**src/rtl/ss_rvc_pkg.sv**
```systemverilog
// ----------------------------------------------------------------------------
// ss_rvc_pkg
// Shared types and constants for the ss_rvc core slice.
//   t_xlen        : native data/address word of the core
//   ARB_STARVE_W  : width of the memory-arbiter starvation counter
//   t_arb_rsp_st  : owner of the read that is in flight in the shared memory
// No ports (package).
// ----------------------------------------------------------------------------
package ss_rvc_pkg;

    localparam int unsigned XLEN_DFLT = 32;
    typedef logic [XLEN_DFLT-1:0] t_xlen;

    localparam int unsigned ARB_STARVE_W = 4;

    typedef enum logic [1:0] {
        IDLE   = 2'd0,
        IF_RSP = 2'd1,
        DM_RSP = 2'd2
    } t_arb_rsp_st;

endpackage

```
**src/rtl/ss_rvc_arb_starve_cnt.sv**
```systemverilog
// ----------------------------------------------------------------------------
// ss_rvc_arb_starve_cnt
// Saturating count of consecutive cycles in which the fetch requester asked
// for the memory and was refused.
// Ports:
//   i_clk     : clock, rising edge
//   i_rst_n   : asynchronous active-low reset
//   i_req     : fetch requester is asking this cycle
//   i_gnt     : fetch requester was granted this cycle
//   i_max     : saturation value (1..15)
//   o_at_max  : count has reached i_max, fetch must win the next conflict
// ----------------------------------------------------------------------------
module ss_rvc_arb_starve_cnt
    import ss_rvc_pkg::*;
(
    input  logic                    i_clk,
    input  logic                    i_rst_n,
    input  logic                    i_req,
    input  logic                    i_gnt,
    input  logic [ARB_STARVE_W-1:0] i_max,
    output logic                    o_at_max
);

    logic [ARB_STARVE_W-1:0] r_cnt;

    // Count up on every refused request. Any grant, or a cycle where the
    // fetch side is not asking, means it is no longer being starved, so the
    // count starts over. Holding at i_max keeps o_at_max asserted until the
    // fetch side actually gets through.
    always_ff @(posedge i_clk or negedge i_rst_n) begin
        if (!i_rst_n) begin
            r_cnt <= '0;
        end else if (!i_req || i_gnt) begin
            r_cnt <= '0;
        end else if (r_cnt != i_max) begin
            r_cnt <= r_cnt + 1'b1;
        end
    end

    assign o_at_max = (r_cnt == i_max);

endmodule

```
**src/rtl/ss_rvc_mem_arb.sv**
```systemverilog
// ----------------------------------------------------------------------------
// ss_rvc_mem_arb
// Shares one single-port unified memory between the instruction-fetch stage
// (Q100H) and the data-memory stage (Q103H). One requester is granted per
// cycle; the 1-cycle read data is routed back to whoever issued the read.
// Optional macro: SS_RVC_MEM_ARB_STATS_EN adds ConflictCnt / IfStarveCnt.
// Ports:
//   QClk, RstQnnnH          : clock / async active-low reset
//   IfReqQ100H, IfAddrQ100H : fetch request and address
//   IfGntQ100H              : fetch granted this cycle
//   IfRdDataQ101H/RspVld    : fetch response, one cycle after grant
//   DmRdEn/WrEn/Addr/WrData : data-memory request (Q103H)
//   DmGntQ103H              : data request granted this cycle
//   DmRdDataQ104H/RspVld    : load response, one cycle after grant
//   MemAddr/WrData/RdEn/WrEn: shared memory port
//   MemRdData               : memory read data, 1 cycle after MemRdEn
//   ConflictCnt, IfStarveCnt: statistics (macro only)
// ----------------------------------------------------------------------------
module ss_rvc_mem_arb
    import ss_rvc_pkg::*;
#(
    parameter int unsigned XLEN       = 32,
    parameter int unsigned STARVE_MAX = 3,
    parameter int unsigned CNT_W      = 16
) (
    input  logic            QClk,
    input  logic            RstQnnnH,
    input  logic            IfReqQ100H,
    input  logic [XLEN-1:0] IfAddrQ100H,
    output logic            IfGntQ100H,
    output logic [XLEN-1:0] IfRdDataQ101H,
    output logic            IfRspVldQ101H,
    input  logic            DmRdEnQ103H,
    input  logic            DmWrEnQ103H,
    input  logic [XLEN-1:0] DmAddrQ103H,
    input  logic [XLEN-1:0] DmWrDataQ103H,
    output logic            DmGntQ103H,
    output logic [XLEN-1:0] DmRdDataQ104H,
    output logic            DmRspVldQ104H,
    output logic [XLEN-1:0] MemAddr,
    output logic [XLEN-1:0] MemWrData,
    output logic            MemRdEn,
    output logic            MemWrEn,
    input  logic [XLEN-1:0] MemRdData
`ifdef SS_RVC_MEM_ARB_STATS_EN
    ,
    output logic [CNT_W-1:0] ConflictCnt,
    output logic [CNT_W-1:0] IfStarveCnt
`endif
);

    localparam logic [ARB_STARVE_W-1:0] STARVE_MAX_V = ARB_STARVE_W'(STARVE_MAX);

    t_arb_rsp_st     r_state;
    t_arb_rsp_st     w_nextState;
    logic            r_active;
    logic [XLEN-1:0] r_lastAddr;
    logic [XLEN-1:0] r_lastWrData;
    logic            w_dmReq;
    logic            w_dmRd;
    logic            w_ifReqAct;
    logic            w_dmReqAct;
    logic            w_atMax;
    logic            w_ifGnt;
    logic            w_dmGnt;

    // r_active is cleared by reset and set on the first clock edge after
    // release. Gating every grant with it makes the grants and memory
    // enables drop the instant reset asserts, and keeps arbitration off
    // until the first edge after reset is released.
    always_ff @(posedge QClk or negedge RstQnnnH) begin
        if (!RstQnnnH) begin
            r_active <= 1'b0;
        end else begin
            r_active <= 1'b1;
        end
    end

    // A simultaneous read and write from the data stage is treated as a
    // write only; the read is never issued.
    assign w_dmReq    = DmRdEnQ103H | DmWrEnQ103H;
    assign w_dmRd     = DmRdEnQ103H & ~DmWrEnQ103H;
    assign w_ifReqAct = r_active & IfReqQ100H;
    assign w_dmReqAct = r_active & w_dmReq;

    // Data stage holds the older instruction, so it normally wins a
    // conflict; once fetch has been refused STARVE_MAX times in a row it
    // goes first. The two grants are exclusive by construction.
    assign w_ifGnt = w_ifReqAct & (~w_dmReqAct | w_atMax);
    assign w_dmGnt = w_dmReqAct & ~w_ifGnt;

    ss_rvc_arb_starve_cnt u_starve_cnt (
        .i_clk    (QClk),
        .i_rst_n  (RstQnnnH),
        .i_req    (w_ifReqAct),
        .i_gnt    (w_ifGnt),
        .i_max    (STARVE_MAX_V),
        .o_at_max (w_atMax)
    );

    assign IfGntQ100H = w_ifGnt;
    assign DmGntQ103H = w_dmGnt;

    // Remember what was last driven on the shared address/data bus so the
    // bus stays quiet (no toggling) on cycles with no grant. Fetch carries
    // no write data, so the write-data bus only follows the data stage.
    always_ff @(posedge QClk or negedge RstQnnnH) begin
        if (!RstQnnnH) begin
            r_lastAddr   <= '0;
            r_lastWrData <= '0;
        end else if (w_ifGnt) begin
            r_lastAddr   <= IfAddrQ100H;
        end else if (w_dmGnt) begin
            r_lastAddr   <= DmAddrQ103H;
            r_lastWrData <= DmWrDataQ103H;
        end
    end

    // Shared memory port: steer the granted requester onto the bus.
    always_comb begin
        MemAddr   = r_lastAddr;
        MemWrData = r_lastWrData;
        MemRdEn   = 1'b0;
        MemWrEn   = 1'b0;
        if (w_ifGnt) begin
            MemAddr = IfAddrQ100H;
            MemRdEn = 1'b1;
        end else if (w_dmGnt) begin
            MemAddr   = DmAddrQ103H;
            MemWrData = DmWrDataQ103H;
            MemRdEn   = w_dmRd;
            MemWrEn   = DmWrEnQ103H;
        end
    end

    // Response owner register: records who issued the read that the
    // memory is answering this cycle.
    always_ff @(posedge QClk or negedge RstQnnnH) begin
        if (!RstQnnnH) begin
            r_state <= IDLE;
        end else begin
            r_state <= w_nextState;
        end
    end

    // Next owner follows this cycle's grant directly, so reads may issue
    // back to back. The read data is handed only to the owner; the other
    // data bus is held at zero.
    always_comb begin
        w_nextState   = IDLE;
        IfRspVldQ101H = 1'b0;
        IfRdDataQ101H = '0;
        DmRspVldQ104H = 1'b0;
        DmRdDataQ104H = '0;
        if (w_ifGnt) begin
            w_nextState = IF_RSP;
        end else if (w_dmGnt && w_dmRd) begin
            w_nextState = DM_RSP;
        end
        case (r_state)
            IF_RSP: begin
                IfRspVldQ101H = 1'b1;
                IfRdDataQ101H = MemRdData;
            end
            DM_RSP: begin
                DmRspVldQ104H = 1'b1;
                DmRdDataQ104H = MemRdData;
            end
            default: begin
            end
        endcase
    end

`ifdef SS_RVC_MEM_ARB_STATS_EN
    logic [CNT_W-1:0] r_conflictCnt;
    logic [CNT_W-1:0] r_ifStarveCnt;

    // Statistics: a conflict is any active cycle with both stages asking;
    // fetch winning while the data stage is also asking can only happen
    // through the starvation override. Both counters wrap naturally.
    always_ff @(posedge QClk or negedge RstQnnnH) begin
        if (!RstQnnnH) begin
            r_conflictCnt <= '0;
            r_ifStarveCnt <= '0;
        end else begin
            if (w_ifReqAct && w_dmReqAct) begin
                r_conflictCnt <= r_conflictCnt + 1'b1;
            end
            if (w_ifGnt && w_dmReqAct) begin
                r_ifStarveCnt <= r_ifStarveCnt + 1'b1;
            end
        end
    end

    assign ConflictCnt = r_conflictCnt;
    assign IfStarveCnt = r_ifStarveCnt;
`else
    logic [CNT_W-1:0] w_unusedStats;
    assign w_unusedStats = '0;
`endif

endmodule

```
**config.mk**
```make
export PLATFORM = asap7
export DESIGN_NAME = ss_rvc_mem_arb
export DESIGN_NICKNAME = d
export VERILOG_FILES = /design/src/rtl/ss_rvc_pkg.sv /design/src/rtl/ss_rvc_arb_starve_cnt.sv /design/src/rtl/ss_rvc_mem_arb.sv
export SDC_FILE = /design/constraint.sdc
export NUM_CORES = 1
export LEC_CHECK = 0
export BUFFER_PORTS_ARGS = -buffer_cell BUFx2_ASAP7_75t_R
export CAP_MARGIN = 40
export CORE_MARGIN = 1
export CORE_UTILIZATION = 49
export CORNER = WC
export DETAILED_ROUTE_END_ITERATION = 7
export PLACE_DENSITY = 0.87
export SKIP_LAST_GASP = 1
export SLEW_MARGIN = 10
export SYNTH_ARGS = -nofsm -noshare
export SYNTH_HDL_FRONTEND = slang
export SYNTH_HIERARCHICAL = 1
export SYNTH_MINIMUM_KEEP_SIZE = 0
export SYNTH_SLANG_ARGS = --single-unit
```
**constraint.sdc**
```tcl
# times in ps, capacitances in fF
create_clock -name QClk -period 1510 [get_ports QClk]
set_input_delay 151 -clock QClk [delete_from_list [all_inputs] [get_ports QClk]]
set_output_delay 151 -clock QClk [all_outputs]
set_load 1 [all_outputs]
```
**asap7_excerpts/config.mk**
```make
# Excerpt of asap7/config.mk
# The design's config.mk overrides what is set with ?=.
export DONT_USE_CELLS          = *x1p*_ASAP7* *xp*_ASAP7*
export DONT_USE_CELLS          += SDF* ICG*
export IO_PLACER_H             ?= M4
export IO_PLACER_V             ?= M5
export PLACE_DENSITY ?= 0.60
export MIN_ROUTING_LAYER       ?= M2
export MIN_CLK_ROUTING_LAYER   ?= M4
export MAX_ROUTING_LAYER       ?= M7
```
**asap7_excerpts/tech.lef**
```lef
# Excerpt of asap7/lef/asap7_tech_1x_201209.lef
LAYER M1
  TYPE ROUTING ;
  DIRECTION VERTICAL ;
  PITCH 0.036 ;
  WIDTH 0.018 ;
END M1
LAYER M2
  TYPE ROUTING ;
  DIRECTION HORIZONTAL ;
  WIDTH 0.018 ;
  PITCH 0.045 0.036 ;
END M2
LAYER M3
  TYPE ROUTING ;
  DIRECTION VERTICAL ;
  PITCH 0.036 ;
  WIDTH 0.018 ;
END M3
LAYER M4
  TYPE ROUTING ;
  DIRECTION HORIZONTAL ;
  PITCH 0.048 ;
  WIDTH 0.024 ;
END M4
LAYER M5
  TYPE ROUTING ;
  DIRECTION VERTICAL ;
  PITCH 0.048 ;
  WIDTH 0.024 ;
END M5
LAYER M6
  TYPE ROUTING ;
  DIRECTION HORIZONTAL ;
  PITCH 0.064 ;
  WIDTH 0.032 ;
END M6
LAYER M7
  TYPE ROUTING ;
  DIRECTION VERTICAL ;
  PITCH 0.064 ;
  WIDTH 0.032 ;
  TYPE ROUTING ;
  DIRECTION VERTICAL ;
END M7
# Excerpt of asap7/lef/asap7sc7p5t_28_R_1x_220121a.lef
SITE asap7sc7p5t
  CLASS CORE ;
  SIZE 0.054 BY 0.270 ;
END asap7sc7p5t
```
**asap7_excerpts/setRC.tcl**
```tcl
# Excerpt of asap7/setRC.tcl
# Resistance in kohm and capacitance in fF, per um of wire. Final timing uses extracted values instead.
set_layer_rc -layer M2 -resistance 4.62311E-02 -capacitance 1.84542E-01
set_layer_rc -layer M3 -resistance 3.63251E-02 -capacitance 1.53955E-01
set_layer_rc -layer M4 -resistance 2.03083E-02 -capacitance 1.89434E-01
set_layer_rc -layer M5 -resistance 1.93005E-02 -capacitance 1.71593E-01
set_layer_rc -layer M6 -resistance 1.18619E-02 -capacitance 1.76146E-01
set_layer_rc -layer M7 -resistance 1.25311E-02 -capacitance 1.47030E-01
set_wire_rc -signal -resistance 3.23151E-02 -capacitance 1.73323E-01
set_wire_rc -clock -resistance 5.13971E-02 -capacitance 1.44549E-01
```
**asap7_excerpts/cells.lib**
```liberty
/* An excerpt, not the whole library; the values are those that the flow read. Cells: for some kinds
   of gate, the type with the most instances after synthesis of run 1. It also covers part of the
   worst setup path after layout of run 1. Delay tables are given for some arcs of that path, cut to
   the rows and columns near its slews and loads. Further tables are examples, with their first few
   index points only. All files have the units and conditions of the first. Other cells, attributes
   and tables are omitted. */
/* asap7/lib/NLDM/asap7sc7p5t_AO_RVT_SS_nldm_211120.lib.gz */
library (asap7sc7p5t_AO_RVT_SS_nldm_211120) {
  delay_model : table_lookup;
  capacitive_load_unit (1,ff);
  leakage_power_unit : "1pW";
  time_unit : "1ps";
  voltage_unit : "1V";
  nom_temperature : 100;
  nom_voltage : 0.63;
  operating_conditions (PVT_0P63V_100C) {
    process : 1;
    temperature : 100;
    voltage : 0.63;
  }
  lu_table_template (delay_template_7x7_x1) {
    variable_1 : input_net_transition;
    variable_2 : total_output_net_capacitance;
  }
  cell (AO211x2_ASAP7_75t_R) {
    area : 0.23328;
    pin (Y) {
      direction : output;
      function : "(A1 * A2) + (B) + (C)";
      max_capacitance : 92.16;
      timing () {
        related_pin : "A1";
        timing_sense : positive_unate;
        timing_type : combinational;
        cell_fall (delay_template_7x7_x1) {
          index_1 ("20, 40, 80");
          index_2 ("11.52, 23.04, 46.08");
          values ( \
            "68.3976, 96.7776, 152.72", \
            "71.9452, 100.29, 156.221", \
            "77.5597, 106.016, 161.938" \
          );
        }
      }
    }
    pin (A1) {
      direction : input;
      capacitance : 0.843544;
    }
    pin (A2) {
      direction : input;
      capacitance : 0.793978;
    }
    pin (B) {
      direction : input;
      capacitance : 0.768002;
    }
    pin (C) {
      direction : input;
      capacitance : 0.807729;
    }
  }
}
/* asap7/lib/NLDM/asap7sc7p5t_INVBUF_RVT_SS_nldm_220122.lib.gz */
library (asap7sc7p5t_INVBUF_RVT_SS_nldm_211120) {
  lu_table_template (delay_template_7x7_x1) {
    variable_1 : input_net_transition;
    variable_2 : total_output_net_capacitance;
  }
  cell (BUFx2_ASAP7_75t_R) {
    area : 0.0729;
    pin (Y) {
      direction : output;
      function : "A";
      max_capacitance : 92.16;
      timing () {
        related_pin : "A";
        timing_sense : positive_unate;
        timing_type : combinational;
        cell_rise (delay_template_7x7_x1) {
          index_1 ("10, 20, 40");
          index_2 ("1.44, 2.88");
          values ( \
            "26.3042, 31.6256", \
            "29.897, 35.1704", \
            "36.702, 41.9959" \
          );
        }
      }
    }
    pin (A) {
      direction : input;
      capacitance : 0.5065;
    }
  }
  cell (INVx1_ASAP7_75t_R) {
    area : 0.04374;
    leakage_power () {
      value : 707.158;
    }
    pin (Y) {
      direction : output;
      function : "!A";
      max_capacitance : 46.08;
    }
    pin (A) {
      direction : input;
      capacitance : 0.578766;
    }
  }
  cell (INVx2_ASAP7_75t_R) {
    area : 0.05832;
    pin (Y) {
      direction : output;
      function : "!A";
      max_capacitance : 92.16;
      timing () {
        related_pin : "A";
        timing_sense : negative_unate;
        timing_type : combinational;
        cell_rise (delay_template_7x7_x1) {
          index_1 ("40, 80, 160");
          index_2 ("11.52, 23.04, 46.08");
          values ( \
            "54.5015, 91.3986, 164.954", \
            "69.9361, 106.631, 179.957", \
            "95.3076, 137.415, 210.504" \
          );
        }
      }
    }
    pin (A) {
      direction : input;
      capacitance : 1.10936;
    }
  }
}
/* asap7/lib/NLDM/asap7sc7p5t_OA_RVT_SS_nldm_211120.lib.gz */
library (asap7sc7p5t_OA_RVT_SS_nldm_211120) {
  cell (OA211x2_ASAP7_75t_R) {
    area : 0.11664;
    leakage_power () {
      value : 2244.72;
    }
    pin (Y) {
      direction : output;
      function : "(A1 * B * C) + (A2 * B * C)";
      max_capacitance : 92.16;
    }
    pin (A1) {
      direction : input;
      capacitance : 0.452518;
    }
    pin (A2) {
      direction : input;
      capacitance : 0.481403;
    }
    pin (B) {
      direction : input;
      capacitance : 0.364942;
    }
    pin (C) {
      direction : input;
      capacitance : 0.375156;
    }
  }
}
/* asap7/lib/NLDM/asap7sc7p5t_SEQ_RVT_SS_nldm_220123.lib */
library (asap7sc7p5t_SEQ_RVT_SS_nldm_220123) {
  lu_table_template (delay_template_7x7) {
    variable_1 : input_net_transition;
    variable_2 : total_output_net_capacitance;
  }
  power_lut_template (passive_power_template_7x1) {
    variable_1 : input_transition_time;
  }
  cell (DFFASRHQNx1_ASAP7_75t_R) {
    area : 0.37908;
    leakage_power () {
      value : 4004.39;
    }
    pin (QN) {
      direction : output;
      function : "IQN";
      max_capacitance : 46.08;
      timing () {
        related_pin : "CLK";
        timing_sense : non_unate;
        timing_type : rising_edge;
        cell_fall (delay_template_7x7) {
          index_1 ("10, 20, 40");
          index_2 ("2.88, 5.76");
          values ( \
            "105.75, 126.286", \
            "109.433, 129.978", \
            "116.347, 136.878" \
          );
        }
      }
    }
    pin (CLK) {
      direction : input;
      capacitance : 0.433982;
      internal_power () {
        when : "(!D * !RESETN * !SETN * !QN)";
        rise_power (passive_power_template_7x1) {
          index_1 ("5, 10");
          values ( \
            "0.212268, 0.210696" \
          );
        }
      }
    }
    pin (D) {
      direction : input;
      capacitance : 0.527811;
    }
    pin (RESETN) {
      direction : input;
      capacitance : 0.704025;
    }
    pin (SETN) {
      direction : input;
      capacitance : 1.02641;
    }
    ff (IQN,IQNN) {
      clear : "!SETN";
      clocked_on : "CLK";
      next_state : "!D";
      preset : "!RESETN";
    }
  }
}
/* asap7/lib/NLDM/asap7sc7p5t_SIMPLE_RVT_SS_nldm_211120.lib.gz */
library (asap7sc7p5t_SIMPLE_RVT_SS_nldm_211120) {
  cell (AND3x1_ASAP7_75t_R) {
    area : 0.08748;
    leakage_power () {
      value : 1507.8;
    }
    pin (Y) {
      direction : output;
      function : "(A * B * C)";
      max_capacitance : 46.08;
    }
    pin (A) {
      direction : input;
      capacitance : 0.548668;
    }
    pin (B) {
      direction : input;
      capacitance : 0.511133;
    }
    pin (C) {
      direction : input;
      capacitance : 0.510343;
    }
  }
  cell (OR3x1_ASAP7_75t_R) {
    area : 0.08748;
    leakage_power () {
      value : 1201.74;
    }
    pin (Y) {
      direction : output;
      function : "(A) + (B) + (C)";
      max_capacitance : 46.08;
    }
    pin (A) {
      direction : input;
      capacitance : 0.549179;
    }
    pin (B) {
      direction : input;
      capacitance : 0.510903;
    }
    pin (C) {
      direction : input;
      capacitance : 0.511424;
    }
  }
}
```
# After elaboration in Yosys (flattened, before gate mapping)
# Index checks and enable logic that the tools add are counted.
totals:
  output_inout_bits: 134
  mem_bits_rw: 0
  mem_count: 0
  elab_cells: 40
  latch_bits: 0
  mem_bits_ro: 0
  input_bits: 133
  reg_bits: 71
op_classes:
  reduce_logical: 4
  div: 0
  n_lt_le_gt_ge: 0
  add_sub_neg: 1
  n_eq_ne: 4
  n_bitwise: 10
  shift: 0
  n_mux: 16
  mul: 0
op_table:
  columns: ["operator", "n"]
  rows:
  - ["$mux W32", 6]
  - ["$mux W4", 2]
  - ["$mux W1", 6]
  - ["$and A1 B1 Y1", 5]
  - ["$add A4 B1 Y4 const B", 1]
  - ["$eq A4 B2 Y1 const B", 1]
  - ["$mux W2", 2]
  - ["$ne A4 B2 Y1 const B", 1]
  - ["$not A1 Y1", 3]
  - ["$eq A2 B1 Y1 const B", 1]
  - ["$eq A2 B2 Y1 const B", 1]
  - ["$or A1 B1 Y1", 2]
  - ["$reduce_bool A2 Y1", 1]
  - ["$logic_and A1 B1 Y1", 1]
  - ["$logic_not A1 Y1", 1]
  - ["$logic_or A1 B1 Y1", 1]

# Logic depth before layout (Yosys ltp)
# Gate-level depths: netlist of run 1.
depth:
  word_depth: 10
  mapped_depth: 11
  mapped_depth_nobuf: 8

# By module
# Netlist of run 1, hierarchy kept.
modules_own_cells:
  columns: ["mod", "area_per_inst_um2", "seq_area_each_um2", "n_inst", "cells_each"]
  rows:
  - ["ss_rvc_mem_arb", 52.532, 25.398, 1, 381]
  - ["ss_rvc_arb_starve_cnt", 4.082, 1.516, 1, 26]

# Worst setup path after synthesis of run 1
# Ideal clock, no wire load.
synth_timing:
  path_kind: "reg-to-output"
  from: "register u_starve_cnt.r_cnt[0]"
  to: "output port MemAddr[10]"
  required_ps: 1359.0
  arrival_ps: 441.2
  path_stages_with_launch: 9
  path_buffers: 2
  setup_slack_ps: 917.8
  cell_sequence: "DFFASRHQNx1 XOR2x2 AND4x1 BUFx6f INVx1 AO211x2 BUFx6f OA211x2 AO21x1"
synth_between:
  elab_chain_cells: 7
synth_rtl:
  columns: ["element", "line", "text"]
  rows:
  - ["start, declared", "ss_rvc_arb_starve_cnt.sv:24", "logic [ARB_STARVE_W-1:0] r_cnt;"]
  - ["start signal, assigned", "ss_rvc_arb_starve_cnt.sv:36", "r_cnt <= r_cnt + 1'b1;"]
  - ["$eq A4 B2 Y1 (*)", "ss_rvc_arb_starve_cnt.sv:40", "assign o_at_max = (r_cnt == i_max);"]
  - ["net w_atMax", "ss_rvc_mem_arb.sv:63", "logic w_atMax;"]
  - ["$or A1 B1 Y1 (*)", "ss_rvc_mem_arb.sv:89", "assign w_ifGnt = w_ifReqAct & (~w_dmReqAct | w_atMax);"]
  - ["$and A1 B1 Y1 (*)", "ss_rvc_mem_arb.sv:89", null]
  - ["$not A1 Y1", "ss_rvc_mem_arb.sv:90", "assign w_dmGnt = w_dmReqAct & ~w_ifGnt;"]
  - ["$and A1 B1 Y1", "ss_rvc_mem_arb.sv:90", null]
  - ["$mux W32", null, null]
  - ["$mux W32 (*)", null, null]
  - ["end, declared", "ss_rvc_mem_arb.sv:40", "output logic [XLEN-1:0] MemAddr,"]
# The timed path passes the listed nets; every way through them passes the cells marked *.

# Worst setup path after layout of run 1
layout_timing:
  from: "register u_starve_cnt.r_cnt[0]"
  to: "output port MemAddr[8]"
# The elaborated chain is that of the path after synthesis.

# Cells and area after synthesis of run 1, for the excerpt's cell types
synth_cells_by_type:
  columns: ["cell", "n", "area_um2"]
  rows:
  - ["DFFASRHQNx1", 71, 26.915]
  - ["AND3x1", 65, 5.686]
  - ["INVx1", 39, 1.706]
  - ["OR3x1", 35, 3.062]
  - ["OA211x2", 34, 3.966]
  - ["BUFx2", 25, 1.822]
  - ["INVx2", 2, 0.117]
  - ["AO211x2", 1, 0.233]
  - ["types not in the excerpt (14)", 135, 13.107]
  - ["all cells", 407, 56.614]

# Slew, load and delay along the final worst setup path of run 1
# Loads are pin plus wire capacitance. Wire resistance can move a delay away from a plain table lookup.
layout_path_start:
  path_kind: "reg-to-output"
  launch_clk_at_ps: 89.5
layout_path_arcs:
  columns: ["cell", "arc", "edge_in_out", "input_wire_delay_ps", "in_slew_ps", "load_cap_fF", "arc_delay_ps", "out_arrival_ps"]
  rows:
  - ["DFFASRHQNx1", "CLK -> QN", "rise -> fall", 0.0, 33.2, 4.32, 124.1, 213.6]
  - ["XOR2x2", "A -> Y", "fall -> rise", 0.2, 76.5, 0.97, 64.8, 278.6]
  - ["AND4x1", "A -> Y", "rise -> rise", 0.1, 17.7, 7.29, 88.5, 367.2]
  - ["INVx1", "A -> Y", "rise -> fall", 0.8, 117.2, 0.86, 30.0, 398.1]
  - ["AO211x2", "A1 -> Y", "fall -> fall", 0.0, 33.1, 18.02, 84.5, 482.5]
  - ["INVx2", "A -> Y", "fall -> rise", 5.3, 106.7, 24.97, 119.4, 607.2]
  - ["AO21x1", "A2 -> Y", "rise -> rise", 11.1, 202.8, 1.48, 62.9, 681.2]
  - ["BUFx2", "A -> Y", "rise -> rise", 0.1, 31.7, 1.31, 33.3, 714.6]
layout_capture:
  arrival_ps: 714.8
  required_ps: 1359.0
  setup_slack_ps: 644.2

==> results of run 1 <==
state kept, by name, indices dropped and copies added, names as in the netlist:
signal and count:
r_lastWrData 32, r_lastAddr 32, r_active 1, r_state 2, u_starve_cnt/r_cnt 4
report_power, final:
| group | total [mW] | switching [mW] | leakage, nW | internal (mW) |
|---|---|---|---|---|
| sequential | 0.0464 | 0.00212 | 181 | 0.0441 |
| clock | 0.0306 | 0.0156 | 30.6 | 0.0150 |
| combinational | 0.0363 | 0.0162 | 629 | 0.0195 |
synthesized netlist by cell type (5+ instances only):
library cell | count | area share
AND2x2_ASAP7_75t_R | 9 | 0.014
BUFx6f_ASAP7_75t_R | 8 | 0.021
BUFx3_ASAP7_75t_R | 5 | 0.0077
INVx1_ASAP7_75t_R | 39 | 0.030
OA211x2_ASAP7_75t_R | 34 | 0.070
AO21x1_ASAP7_75t_R | 33 | 0.051
NAND2x1_ASAP7_75t_R | 32 | 0.049
DFFASRHQNx1_ASAP7_75t_R | 71 | 0.48
XOR2x2_ASAP7_75t_R | 5 | 0.014
AND3x1_ASAP7_75t_R | 65 | 0.10
OA21x2_ASAP7_75t_R | 32 | 0.058
BUFx2_ASAP7_75t_R | 25 | 0.032
OR3x1_ASAP7_75t_R | 35 | 0.054
cells by family (layout without fill, tap and decap cells):
| logic type | count (synthesis) | after routing | share of synthesized area |
|---|---|---|---|
| flip-flops | 71 | 71 | 0.475 |
| AO/OA/AOI/OAI | 103 | 103 | 0.189 |
| buffers and inverters | 79 | 331 | 0.0927 |
| XOR/XNOR | 5 | 5 | 0.0142 |
| other | 3 | 76 | 0.00232 |
| AND/OR/NAND/NOR | 146 | 146 | 0.226 |
stage by stage:
step	std cells	hold slack [ps]	util	instance area (µm²)	power (mW)
2_1_floorplan	480	98.4	-	59.8	0.0689
3_3_place_gp	794	97.4	0.699	78.7	0.0831
3_5_place_dp	794	97.5	0.699	78.7	0.0835
4_1_cts	810	87.3	0.715	80.5	0.113
5_1_grt	810	82.8	0.715	80.5	0.117
6_report	810	88.4	0.715	80.5	0.113
layout make-up:
type / count / area, µm²
Fill cell: 575 / 32.1
Sequential cell: 71 / 26.9
Multi-Input combinational cell: 254 / 24.3
Timing Repair Buffer: 274 / 20.0
Tie cell: 76 / 3.32
Tap cell: 78 / 2.27
Inverter: 41 / 1.82
Clock buffer: 12 / 1.47
Clock inverter: 4 / 0.321
how the worst max path moves through the flow:
stage	end	from	depth (start not counted)
3_3_place_gp	MemAddr[29]	u_starve_cnt/r_cnt[0]	7
4_1_cts	MemAddr[0]	u_starve_cnt/r_cnt[0]	7
3_5_place_dp	MemAddr[8]	u_starve_cnt/r_cnt[0]	7
5_1_grt	MemAddr[4]	u_starve_cnt/r_cnt[0]	7
6_report	MemAddr[8]	u_starve_cnt/r_cnt[0]	7
2_1_floorplan	MemAddr[10]	u_starve_cnt/r_cnt[0]	8
layer usage:
metal / GRT usage / wire, µm / vias up
M7: 0 / 0 / -
M6: 0 / 0 / 0
M5: 0.0783 / 164 / 0
M4: 0.0449 / 209 / 175
M3: 0.224 / 744 / 474
M2: 0.224 / 498 / 2723
M1: - / - / 1946
==> results, run 1 <==
- The flow ran to the end, and the final reports show no timing, DRC or antenna violations.
- In this run the critical register-to-register path is captured at u_starve_cnt/r_cnt[2].
- The clock root buffer is BUFx4_ASAP7_75t_R.
- After synthesis, the mean cell area works out to around 0.14 µm².
- During placement, the flow inserted port buffers numbering roughly 270.
- The initial core utilization is 0.503.
- The mapped netlist covers between 50 and 60 µm².
- Summing over every cut layer, the via total after detailed routing is roughly 5,300.
- Dividing the final minimum period by the clock period gives 0.573.
- The number of design rule violations left after detail routing is 0.
- The number of max-slew violations in the final report is 0.
- For this block, the routed nets add up to between 1500 and 2000 µm of wire.
- The detailed placer's ending HPWL is roughly 1300 µm.
- The achievable clock frequency is 1.16 GHz.
- Summed over all failing endpoints, the final setup total negative slack is 0 ps.
- Entering global routing, the biggest net connects 67 pins.
- The minimum setup slack among reg-to-reg paths is between 800 and 900 ps.
- The count of clock tree sinks is 71.
- The placeable core region is 113 µm².
- The worst hold path begins at IfAddrQ100H[11].
- The overall global routing resource usage is 0.115.
- During I/O placement, the number of pins put on the boundary was between 200 and 300.
- Along the worst hold path, the cell count comes to 2.
- The worst setup path is launched from a flip-flop.
- For this run, asynchronously set or reset flops after synthesis account for 1.00.
- The critical path goes through XOR2x2 -> AND4x1 -> INVx1 -> AO211x2 -> INVx2 -> AO21x1 -> BUFx2.
- The endpoint kind of the worst setup timing path is an output pin.
- For this run, the number of Yosys warnings is 33.
- The layout net count is 860.
- The slew at the pin closest to its max-slew limit is ~220 ps.
- The number of global-route vias before repair is approximately 4,900.
- The worst max-slew margin expressed relative to the limit is 0.321.
- The detailed router finished its first iteration with ~110 violations.
- For this design, the CTS-stage hold fixing added 0 buffers.
- Synthesis produced a netlist whose cell count is 407.
- The level count of the clock H-tree is 3.
- For the worst flop-to-flop path, the logic depth is 8.
- The post-CTS setup repair buffer count is 0.
- Once detail routing completed, the nets flagged for antenna violations numbered 0.
- Setup repair after global routing left no endpoint under its margin.
- In the routed layout, each cell is associated on average with a via count of 6.57.
- The commonest non-fill, non-tap cell in the layout is BUFx2_ASAP7_75t_R.
- The longest clock path from root to sink contains 2 buffers.
- The signal arrival time at the worst endpoint is between 700 and 800 ps.
- After global routing the overflow that remains totals 0.
- The antenna cell count is 0.
- The signed area change from the synthesized netlist to the final layout is 42.2%.
- The die is about 13 µm wide.
- After detailed routing, the average wire length per cell comes to ~2 µm.
- The weighted congestion at the end of routability-driven global placement is around 0.56.
- The source-to-sink clock delay at the later pin of the worst-skew pair is approximately 90 ps.
- From bottom edge to top edge, the die measures between 10 and 15 µm.
- Along the worst path, the maximum fanout reaches 36.
- The tool flagged a number of max-cap violations equal to 0.
- In the layout the commonest cells are BUFx2_ASAP7_75t_R, TIEHIx1_ASAP7_75t_R, DFFASRHQNx1_ASAP7_75t_R.
- The highest ir drop seen on vdd is around 0.91 mV.
- The fraction of layout cells with a size suffix above 1 is 0.512.
- After clock tree synthesis, the repair step resized 0 gates.
- The largest clock skew in the final design is 5.09 ps.
- The TritonCTS clock tree is built.
- Buffers inserted during clock tree synthesis total 9.
- The startpoint identified for the worst register-to-register timing path is u_starve_cnt/r_cnt[0].
- The post-route minimum period is ~870 ps.
- Broken down by cell family, the worst path's largest delay share belongs to buffers and inverters.
- Synthesis inferred 71 register bits.
- The final setup violation count is 0.
- The number of rows in the core area is 39.
- The number of different library cells used by synthesis comes to 22.
- The post-placement worst setup slack is about 760 ps.
- The worst path meets setup with approximately 640 ps of slack.
- The most used flip-flop cell after synthesis is DFFASRHQNx1_ASAP7_75t_R.
- The number of failing hold endpoints at the final stage is 0.
- The pre-antenna-repair detailed-routing pass consisted of 4 iterations.
- The slowest stage of the critical path is the DFFASRHQNx1_ASAP7_75t_R cell.
- The floorplan step defined a die boundary enclosing about 160 µm².
- The worst min-delay path class is input pin to flip-flop.
- The worst hold path terminates at r_lastAddr[11].
- The worst setup path is of the flip-flop to output pin kind.
- Of the synthesized area, sequential elements account for 0.475.
- The number of buffers and inverters on the critical path is 3.
- The first global-routing pass estimated about 2400 µm of wire.
- Dividing total power by cell area gives a power density of 1410 nW/µm².
- The worst stage delay on the critical path is 124 ps.
- The required time of the critical path is 1359 ps.
- Clock-pin slew was measured on the worst setup and hold paths at approximately 36 ps.
- The standby leakage power is 841 nW.
(Power assumes the default switching activity.)
==> run 2: changes to the inputs <==
--- a/config.mk
+++ b/config.mk
@@ -8,10 +8,10 @@
 export BUFFER_PORTS_ARGS = -buffer_cell BUFx2_ASAP7_75t_R
 export CAP_MARGIN = 40
 export CORE_MARGIN = 1
-export CORE_UTILIZATION = 49
+export CORE_UTILIZATION = 46
 export CORNER = WC
 export DETAILED_ROUTE_END_ITERATION = 7
-export PLACE_DENSITY = 0.87
+export PLACE_DENSITY = 0.83
 export SKIP_LAST_GASP = 1
 export SLEW_MARGIN = 10
 export SYNTH_ARGS = -nofsm -noshare
==> constraint.sdc (replaced) <==
# times in ps, capacitances in fF
create_clock -name QClk -period 910 [get_ports QClk]
set_input_delay 91 -clock QClk [delete_from_list [all_inputs] [get_ports QClk]]
set_output_delay 91 -clock QClk [all_outputs]
set_load 1 [all_outputs]
==> run 2 against run 1 <==
Sequential share of layout area barely moved. Cell count rose by 0.25%. Die area rose by 5.5%. Count of clock-buffer cells in the layout fell by 1. Sequential power rose by 66%. Critical path depth did not move.
==> results, run 2 (same netlist as run 1, synthesis figures left out) <==
- The flow ran to the end, and the final reports show no timing, DRC or antenna violations.
- The number of buffers and inverters on the critical path is 3.
- In this run the remaining antenna-violating nets after routing total 0.
- In this run the cell area measured after placement is 78.7 µm².
- The layout net count is between 800 and 900.
- The post-CTS setup repair buffer count is 0.
- The final total power is around 0.18 mW.
- The routed design uses approximately 250 µm of M4 wire.
- In the final routing, the length of wire on M2 measures 523 µm.
- The worst hold slack is around 13 ps.
- The number of max-slew violations in the final report came to 0.
- TritonCTS built the clock tree.
- The I/O pin count is between 200 and 300.
- Counting buffers and inverters, the worst setup path is 7 cells deep.
- The required time of the critical path is 819 ps.
- The area growth from synthesis to layout is 42.0%.
- On the final layout, the worst clock skew is about 5.5 ps.
- The die is about 13 µm wide.
- The endpoint kind of the worst setup timing path is an output pin.
- The detailed-route vias per instance is approximately 6.5.
- The number of placed cells counting well taps is just under 800.
- For the worst flop-to-flop path, the logic depth is 8.
- The highest-delay cell along the critical path is INVx2_ASAP7_75t_R.
- In the final layout, the share of cells above drive strength 1 is 0.512.
- The weighted congestion at the end of routability-driven global placement is slightly below 0.6.
- The total vias in the final route is about 5,300.
- Dividing the final minimum period by the clock period gives 0.880.
- The total die area is 171 µm².
- In the layout the commonest cells are BUFx2_ASAP7_75t_R, TIEHIx1_ASAP7_75t_R, DFFASRHQNx1_ASAP7_75t_R.
- The clock root buffer is BUFx4_ASAP7_75t_R.
- VDD sags by at most 1.62 mV.
- The initial DRC count is 115.
- In this run the static leakage power is 837 nW.
- The worst max-slew margin expressed relative to the limit is 0.286.
- The slew at the pin closest to its max-slew limit is ~230 ps.
- Traced cell by cell, the critical path runs through XOR2x2 -> AND4x1 -> INVx1 -> AO211x2 -> INVx2 -> AO21x1 -> BUFx2.
- At the worst endpoint, the arrival time is around 710 ps.
- The number of hold buffers added after CTS is 0.
- The placeable core region is around 120 µm².
- The number of cells upsized or downsized after cts is 0.
- Detailed placement finished with a half-perimeter wire length of between 1000 and 1500 µm.
- Grouping stages by cell kind, the critical path spends the most delay in buffers and inverters.
- The count of clock tree sinks is a little over 70.
- The number of design rule violations left after detail routing is 0.
- Clock-pin slew was measured on the worst setup and hold paths at 34 ps.
- The share of the core filled with cells in the final layout is 0.676.
- The post-placement worst setup slack is around 220 ps.
- The initial utilization of the core area, before any placement, comes to 0.476.
- The overall global routing resource usage is 0.115.
- The number of rows in the core area is 40.
- The category of the critical setup timing path is flip-flop to output pin.
- The nature of the critical path startpoint is a flip-flop.
- Setup repair after global routing left no endpoint under its margin.
- Setup violations remaining at the end of the flow were counted as 0.
- The global-route wire length before repair is 2500 µm.
- During placement, the flow inserted port buffers numbering about 270.
- Counting the buffers created by CTS gives 9.
- With fillers left out, the area of the finished cells amounts to about 80 µm².
- The number of failing hold endpoints at the final stage is 0.
- The number of antenna diodes in the final layout is 0.
- The total negative slack is 0 ps.
- The maximum buffer depth of the clock tree is 2.
- The number of global-route vias before repair was ~5,000.
- CTS built an H-tree with a depth of 3.
- For this run the aggregate overflow at the end of global routing stands at 0.
- Power spread over the standard cell area amounts to approximately 2300 nW/µm².
- Of all nets on the critical path, the largest fanout is 36.
- The source-to-sink clock delay at the later pin of the worst-skew pair is 93 ps.
- For this run, the top clock speed supported by timing is between 1 and 1.5 GHz.
- After layout, the minimum clock period comes to ~800 ps.
- The worst min-delay path class is input pin to asynchronous set/reset pin.
- The number of max-cap violations is 0.
- The largest registers in the layout are r_lastAddr: 32 flops, r_lastWrData: 32 flops, u_starve_cnt/r_cnt: 4 flops.
- Entering global routing, the biggest net connects 67 pins.
- The first-pass detailed-route iteration total is 4.
- The finished layout holds between 800 and 900 standard cells, fillers aside.
- The amount of wire on M3 after detailed routing is a little under 800 µm.
- After layout, the worst setup slack is 109 ps.
- The total wire length after detailed routing is ~1700 µm.
- In this run the vertical extent of the chip is 13.1 µm.
- The commonest non-fill, non-tap cell in the layout is BUFx2_ASAP7_75t_R.
- After detailed routing, the average wire length per cell comes to approximately 2.1 µm.
- The largest single stage delay on the critical path is about 120 ps.
==> run 2: changes by cell type in the layout (fill, tap and decap cells not counted), sizes merged <==
cell and change:
INV +1, BUF -1
==> run 2: final cells by class <==
cell class                 count  area, µm²
fill                         608       38.6
sequential                    71       26.9
multi-input combinational    254       24.3
timing repair buffer         274       20.0
tie                           76       3.32
tap                           80       2.33
inverter                      41       1.82
clock buffer                  11       1.27
clock inverter                 5      0.379
==> run 2: metal layers <==
metal,GRT usage,vias to the layer above,part of all wire
M7,0,-,0
M6,0,6,0.0024
M5,0.0582,10,0.079
M4,0.0540,126,0.15
M3,0.226,483,0.46
M2,0.231,2740,0.31
M1,-,1946,-
==> run 2: power breakdown <==
| part | switching [mW] | internal [mW] |
|---|---|---|
| clock | 0.0264 | 0.0215 |
| combinational | 0.0267 | 0.0324 |
| sequential | 0.00389 | 0.0731 |
| total | 0.0569 | 0.127 |
==> run 2: path summary, 6_finish.rpt <==
kind	startpoint	endpoint	slack [ps]
worst max-delay path	u_starve_cnt/r_cnt[0]	MemAddr[16]	109
worst min-delay path	RstQnnnH	r_lastAddr[8]	13
worst max register to register	u_starve_cnt/r_cnt[0]	u_starve_cnt/r_cnt[2]	256
worst min register to register	r_lastWrData[15]	r_lastWrData[15]	98
max in group asynchronous	RstQnnnH	r_lastAddr[21]	680
min in group QClk	IfAddrQ100H[29]	r_lastAddr[29]	27
==> run 3: changes to the inputs <==
--- a/config.mk
+++ b/config.mk
@@ -5,10 +5,11 @@
 export SDC_FILE = /design/constraint.sdc
 export NUM_CORES = 1
 export LEC_CHECK = 0
+export ABC_AREA = 1
 export BUFFER_PORTS_ARGS = -buffer_cell BUFx2_ASAP7_75t_R
 export CAP_MARGIN = 40
 export CORE_MARGIN = 1
-export CORE_UTILIZATION = 46
+export CORE_UTILIZATION = 49
 export CORNER = WC
 export DETAILED_ROUTE_END_ITERATION = 7
 export PLACE_DENSITY = 0.83
==> run 3 against run 2 <==
Critical path depth rose by 3. Largest power group unchanged. Design area rose by 17%. Critical path type unchanged. Global-route usage fell by 1.1 points. Register-to-register slack improved by 56 ps. Fmax rose by 1.8%.
==> results, run 3 <==
- The flow ran to the end, and the final reports show no timing, DRC or antenna violations.
- The global-route M4 utilization is 0.0533.
- The most congested layer reported by global routing is M2.
- The post-CTS setup repair buffer count is 0.
- The height of the die is roughly 14 µm.
- Data arrives at the worst endpoint at a little under 700 ps.
- Setup repair after global routing left no endpoint under its margin.
- After layout, the minimum clock period comes to approximately 790 ps.
- The share of the synthesized area in the top cell type is 0.385.
- In the routed design, unresolved DRC markers number 0.
- The die covers 194 µm².
- The fraction of synthesis flops using an asynchronous set or reset pin is 1.00.
- Global routing finished with a remaining overflow of 0.
- The tree built by TritonCTS fans out to between 70 and 80 sinks.
- The largest registers in the layout are r_lastAddr: 32 flops, r_lastWrData: 32 flops, u_starve_cnt/r_cnt: 4 flops.
- Using the TritonRoute via totals, the vias-per-cell ratio works out to about 6.1.
- 267 I/O pins were placed.
- The maximum number of pins on one net before global-route repair is 69.
- The minimum setup slack among reg-to-reg paths is approximately 310 ps.
- Yosys printed 33 warnings.
- The most common cell in the synthesized netlist is NAND2x1_ASAP7_75t_R.
- The worst setup path is captured at an output pin.
- For this run, global-route usage on M2 was measured as 0.227.
- The first global-routing pass estimated 2620 µm of wire.
- The end point of the critical path is MemAddr[0].
- Summed over all failing endpoints, the final setup total negative slack is 0 ps.
- Hold is met by around 15 ps.
- The category of the critical setup timing path is flip-flop to output pin.
- The count of nets left with antenna violations once routing finished came out at 0.
- The amount of wire on M3 after detailed routing is about 740 µm.
- The number of rows in the core area is 43.
- In this run the clock root is driven by a BUFx4_ASAP7_75t_R.
- For this run, the post-layout net count is 982.
- Timing would allow up to around 1.3 GHz.
- In this run the critical register-to-register path is captured at r_lastAddr[0].
- After filler insertion, the fill cell instance count of the layout stands at roughly 700.
- The synthesized netlist contains 22 unique library cells.
- The final total power is just under 0.2 mW.
- The initial core utilization is 0.507.
- Across the run, the number of max-cap violations was 0.
- In this run the worst hold path is classified as input pin to asynchronous set/reset pin.
- The required time of the critical path is slightly above 800 ps.
- The maximum buffer depth of the clock tree is 2.
- The detailed router finished its first iteration with around 140 violations.
- The leading area contributor after synthesis is DFFASRHQNx1_ASAP7_75t_R.
- Routability-driven placement finished with a final weighted congestion of 0.617.
- The highest ir drop seen on vdd is ~1.2 mV.
- Dividing the final minimum period by the clock period gives 0.865.
- Once placement completed, the tool counted placed cells totaling ~920.
- The power density normalized to cell area is about 2100 nW/µm².
- The library cell used most frequently in the layout, excluding fill and tap cells, is BUFx2_ASAP7_75t_R.
- After floorplanning, the core was sized to cover between 100 and 150 µm².
- At the pin with the least slew margin, the transition time is 276 ps.
- The overall global routing resource usage is 0.104.
- The share of the Yosys chip area taken by registers is 0.385.
- The finished layout holds between 900 and 1,000 standard cells, fillers aside.
- Gates resized during post-CTS repair numbered 0.
- The number of flip-flops and latches in the synthesized netlist is 71.
- The fraction of layout cells with a size suffix above 1 is 0.397.
- The H-tree was split into 3 levels.
- In the detailed route, the total length drawn on M4 is approximately 210 µm.
- The number of buffers added by the clock tree synthesis step is 9.
- In the global route stage, M3 resource usage came out at 0.186.
- Summed over all nets, the half-perimeter wirelength after detailed placement is approximately 1300 µm.
- The per-cell routed wire length is between 1.5 and 2 µm.
- The signed area change from the synthesized netlist to the final layout is 34.8%.
- TritonCTS built the clock tree.
- Leaving out fill and tap cells, the most frequent cells in the layout are BUFx2_ASAP7_75t_R, NAND2x1_ASAP7_75t_R, TIEHIx1_ASAP7_75t_R.
- The top fanout value on the critical path is 28.
- The startpoint of the worst register-to-register path is u_starve_cnt/r_cnt[0].
- The startpoint of the worst setup timing path is u_starve_cnt/r_cnt[0].
- The combined area of all synthesized cells is around 70 µm².
- The flip-flop cell with the highest count after synthesis is DFFASRHQNx1_ASAP7_75t_R.
- In this run the horizontal extent of the chip is 13.9 µm.
- The total vias in the final route is 5,745.
- The worst max-slew margin expressed relative to the limit is 0.136.
- The number of cells on the worst reg-to-reg path is 9.
- For this run, the detailed router's first-pass iteration total came to 4.
- The number of max-slew violations in the final report is 0.
- The analysis attributes to cell leakage a power of 942 nW.
- Ranked by instance count, the synthesized netlist is headed by NAND2x1_ASAP7_75t_R, DFFASRHQNx1_ASAP7_75t_R, OAI21x1_ASAP7_75t_R, AND3x1_ASAP7_75t_R, INVx1_ASAP7_75t_R.
- The antenna cell count is 0.
- The total wire length after detailed routing is around 1700 µm.
- The largest clock skew in the final design is slightly below 7 ps.
- The count of port buffers added during placement is ~270.
- Dividing the synthesized area by the synthesized cell count gives roughly 0.13 µm².
- The nature of the critical path startpoint is a flip-flop.
- Yosys attributes the largest share of cell area to DFFASRHQNx1_ASAP7_75t_R, NAND2x1_ASAP7_75t_R, OAI21x1_ASAP7_75t_R.
- Buffers inserted to repair hold after CTS numbered 0.
- After detailed routing, the wire length on M2 is a little under 600 µm.
- Clock latency on the worst-skew pair, taken at its later pin, is approximately 94 ps.
- Counting every instance in the synthesized netlist gives between 500 and 600.
- Clock-pin slew was measured on the worst setup and hold paths at around 37 ps.
- The number of failing hold endpoints at the final stage is 0.
- The number of global-route vias before repair is between 5,000 and 6,000.
- Setup violations remaining at the end of the flow were counted as 0.
[run 3: final cells by class]
cell class | count | area, µm² | share of cell area
multi-input cells | 366 | 36.9 | 0.392
well taps | 86 | 2.51 | 0.0266
clock buffers | 10 | 1.12 | 0.0119
inverters | 45 | 2.01 | 0.0213
clock inverters | 6 | 1.04 | 0.0110
repair buffers | 276 | 20.3 | 0.215
flip-flops and latches | 71 | 26.9 | 0.285
tie cells | 80 | 3.50 | 0.0371
[run 3: critical path: stages, from the launching register on]
cell and delay (ps):
DFFASRHQNx1_ASAP7_75t_R 129, XOR2x2_ASAP7_75t_R 61, NAND2x2_ASAP7_75t_R 31, NOR2x2_ASAP7_75t_R 33, INVx1_ASAP7_75t_R 33, OAI21x1_ASAP7_75t_R 34
NAND2x2_ASAP7_75t_R 111, BUFx2_ASAP7_75t_R 87, NAND2x1_ASAP7_75t_R 22, OAI21x1_ASAP7_75t_R 24, BUFx2_ASAP7_75t_R 36
[run 3: worst min path at each step]
stage	from	to
floorplan	RstQnnnH	r_active
detailed placement	r_lastWrData[12]	r_lastWrData[12]
global placement	r_lastWrData[8]	r_lastWrData[8]
global route	RstQnnnH	r_lastWrData[7]
CTS	RstQnnnH	r_lastWrData[16]
finish	RstQnnnH	r_lastWrData[7]
[run 3: layer usage]
metal	vias up	share of wire
M1	2199	-
M2	2957	0.35
M3	449	0.45
M4	140	0.13
M5	0	0.071
M6	0	0
M7	-	0
[run 3: metrics by stage]
stage	setup WS, ps	area, µm²	util
floorplan	395	73.3	-
global placement	239	92.1	0.668
detailed placement	225	92.1	0.668
CTS	115	94.3	0.684
global route	84.3	94.3	0.684
finish	123	94.3	0.684
[run 3: power by group]
part / internal, mW / switching (mW)
Combinational: 0.0305 / 0.0387
Clock: 0.0210 / 0.0289
Sequential: 0.0708 / 0.00362
Total: 0.122 / 0.0712
[run 3: kinds of logic (layout without fill, tap and decap cells)]
logic type / Yosys count / after routing / share of synthesized area
simple gates: 279 / 279 / 0.377
buf+inv: 83 / 337 / 0.0851
compound gates: 77 / 77 / 0.128
flops: 71 / 71 / 0.385
xor+xnor: 10 / 10 / 0.0229
other cells: 3 / 80 / 0.00188
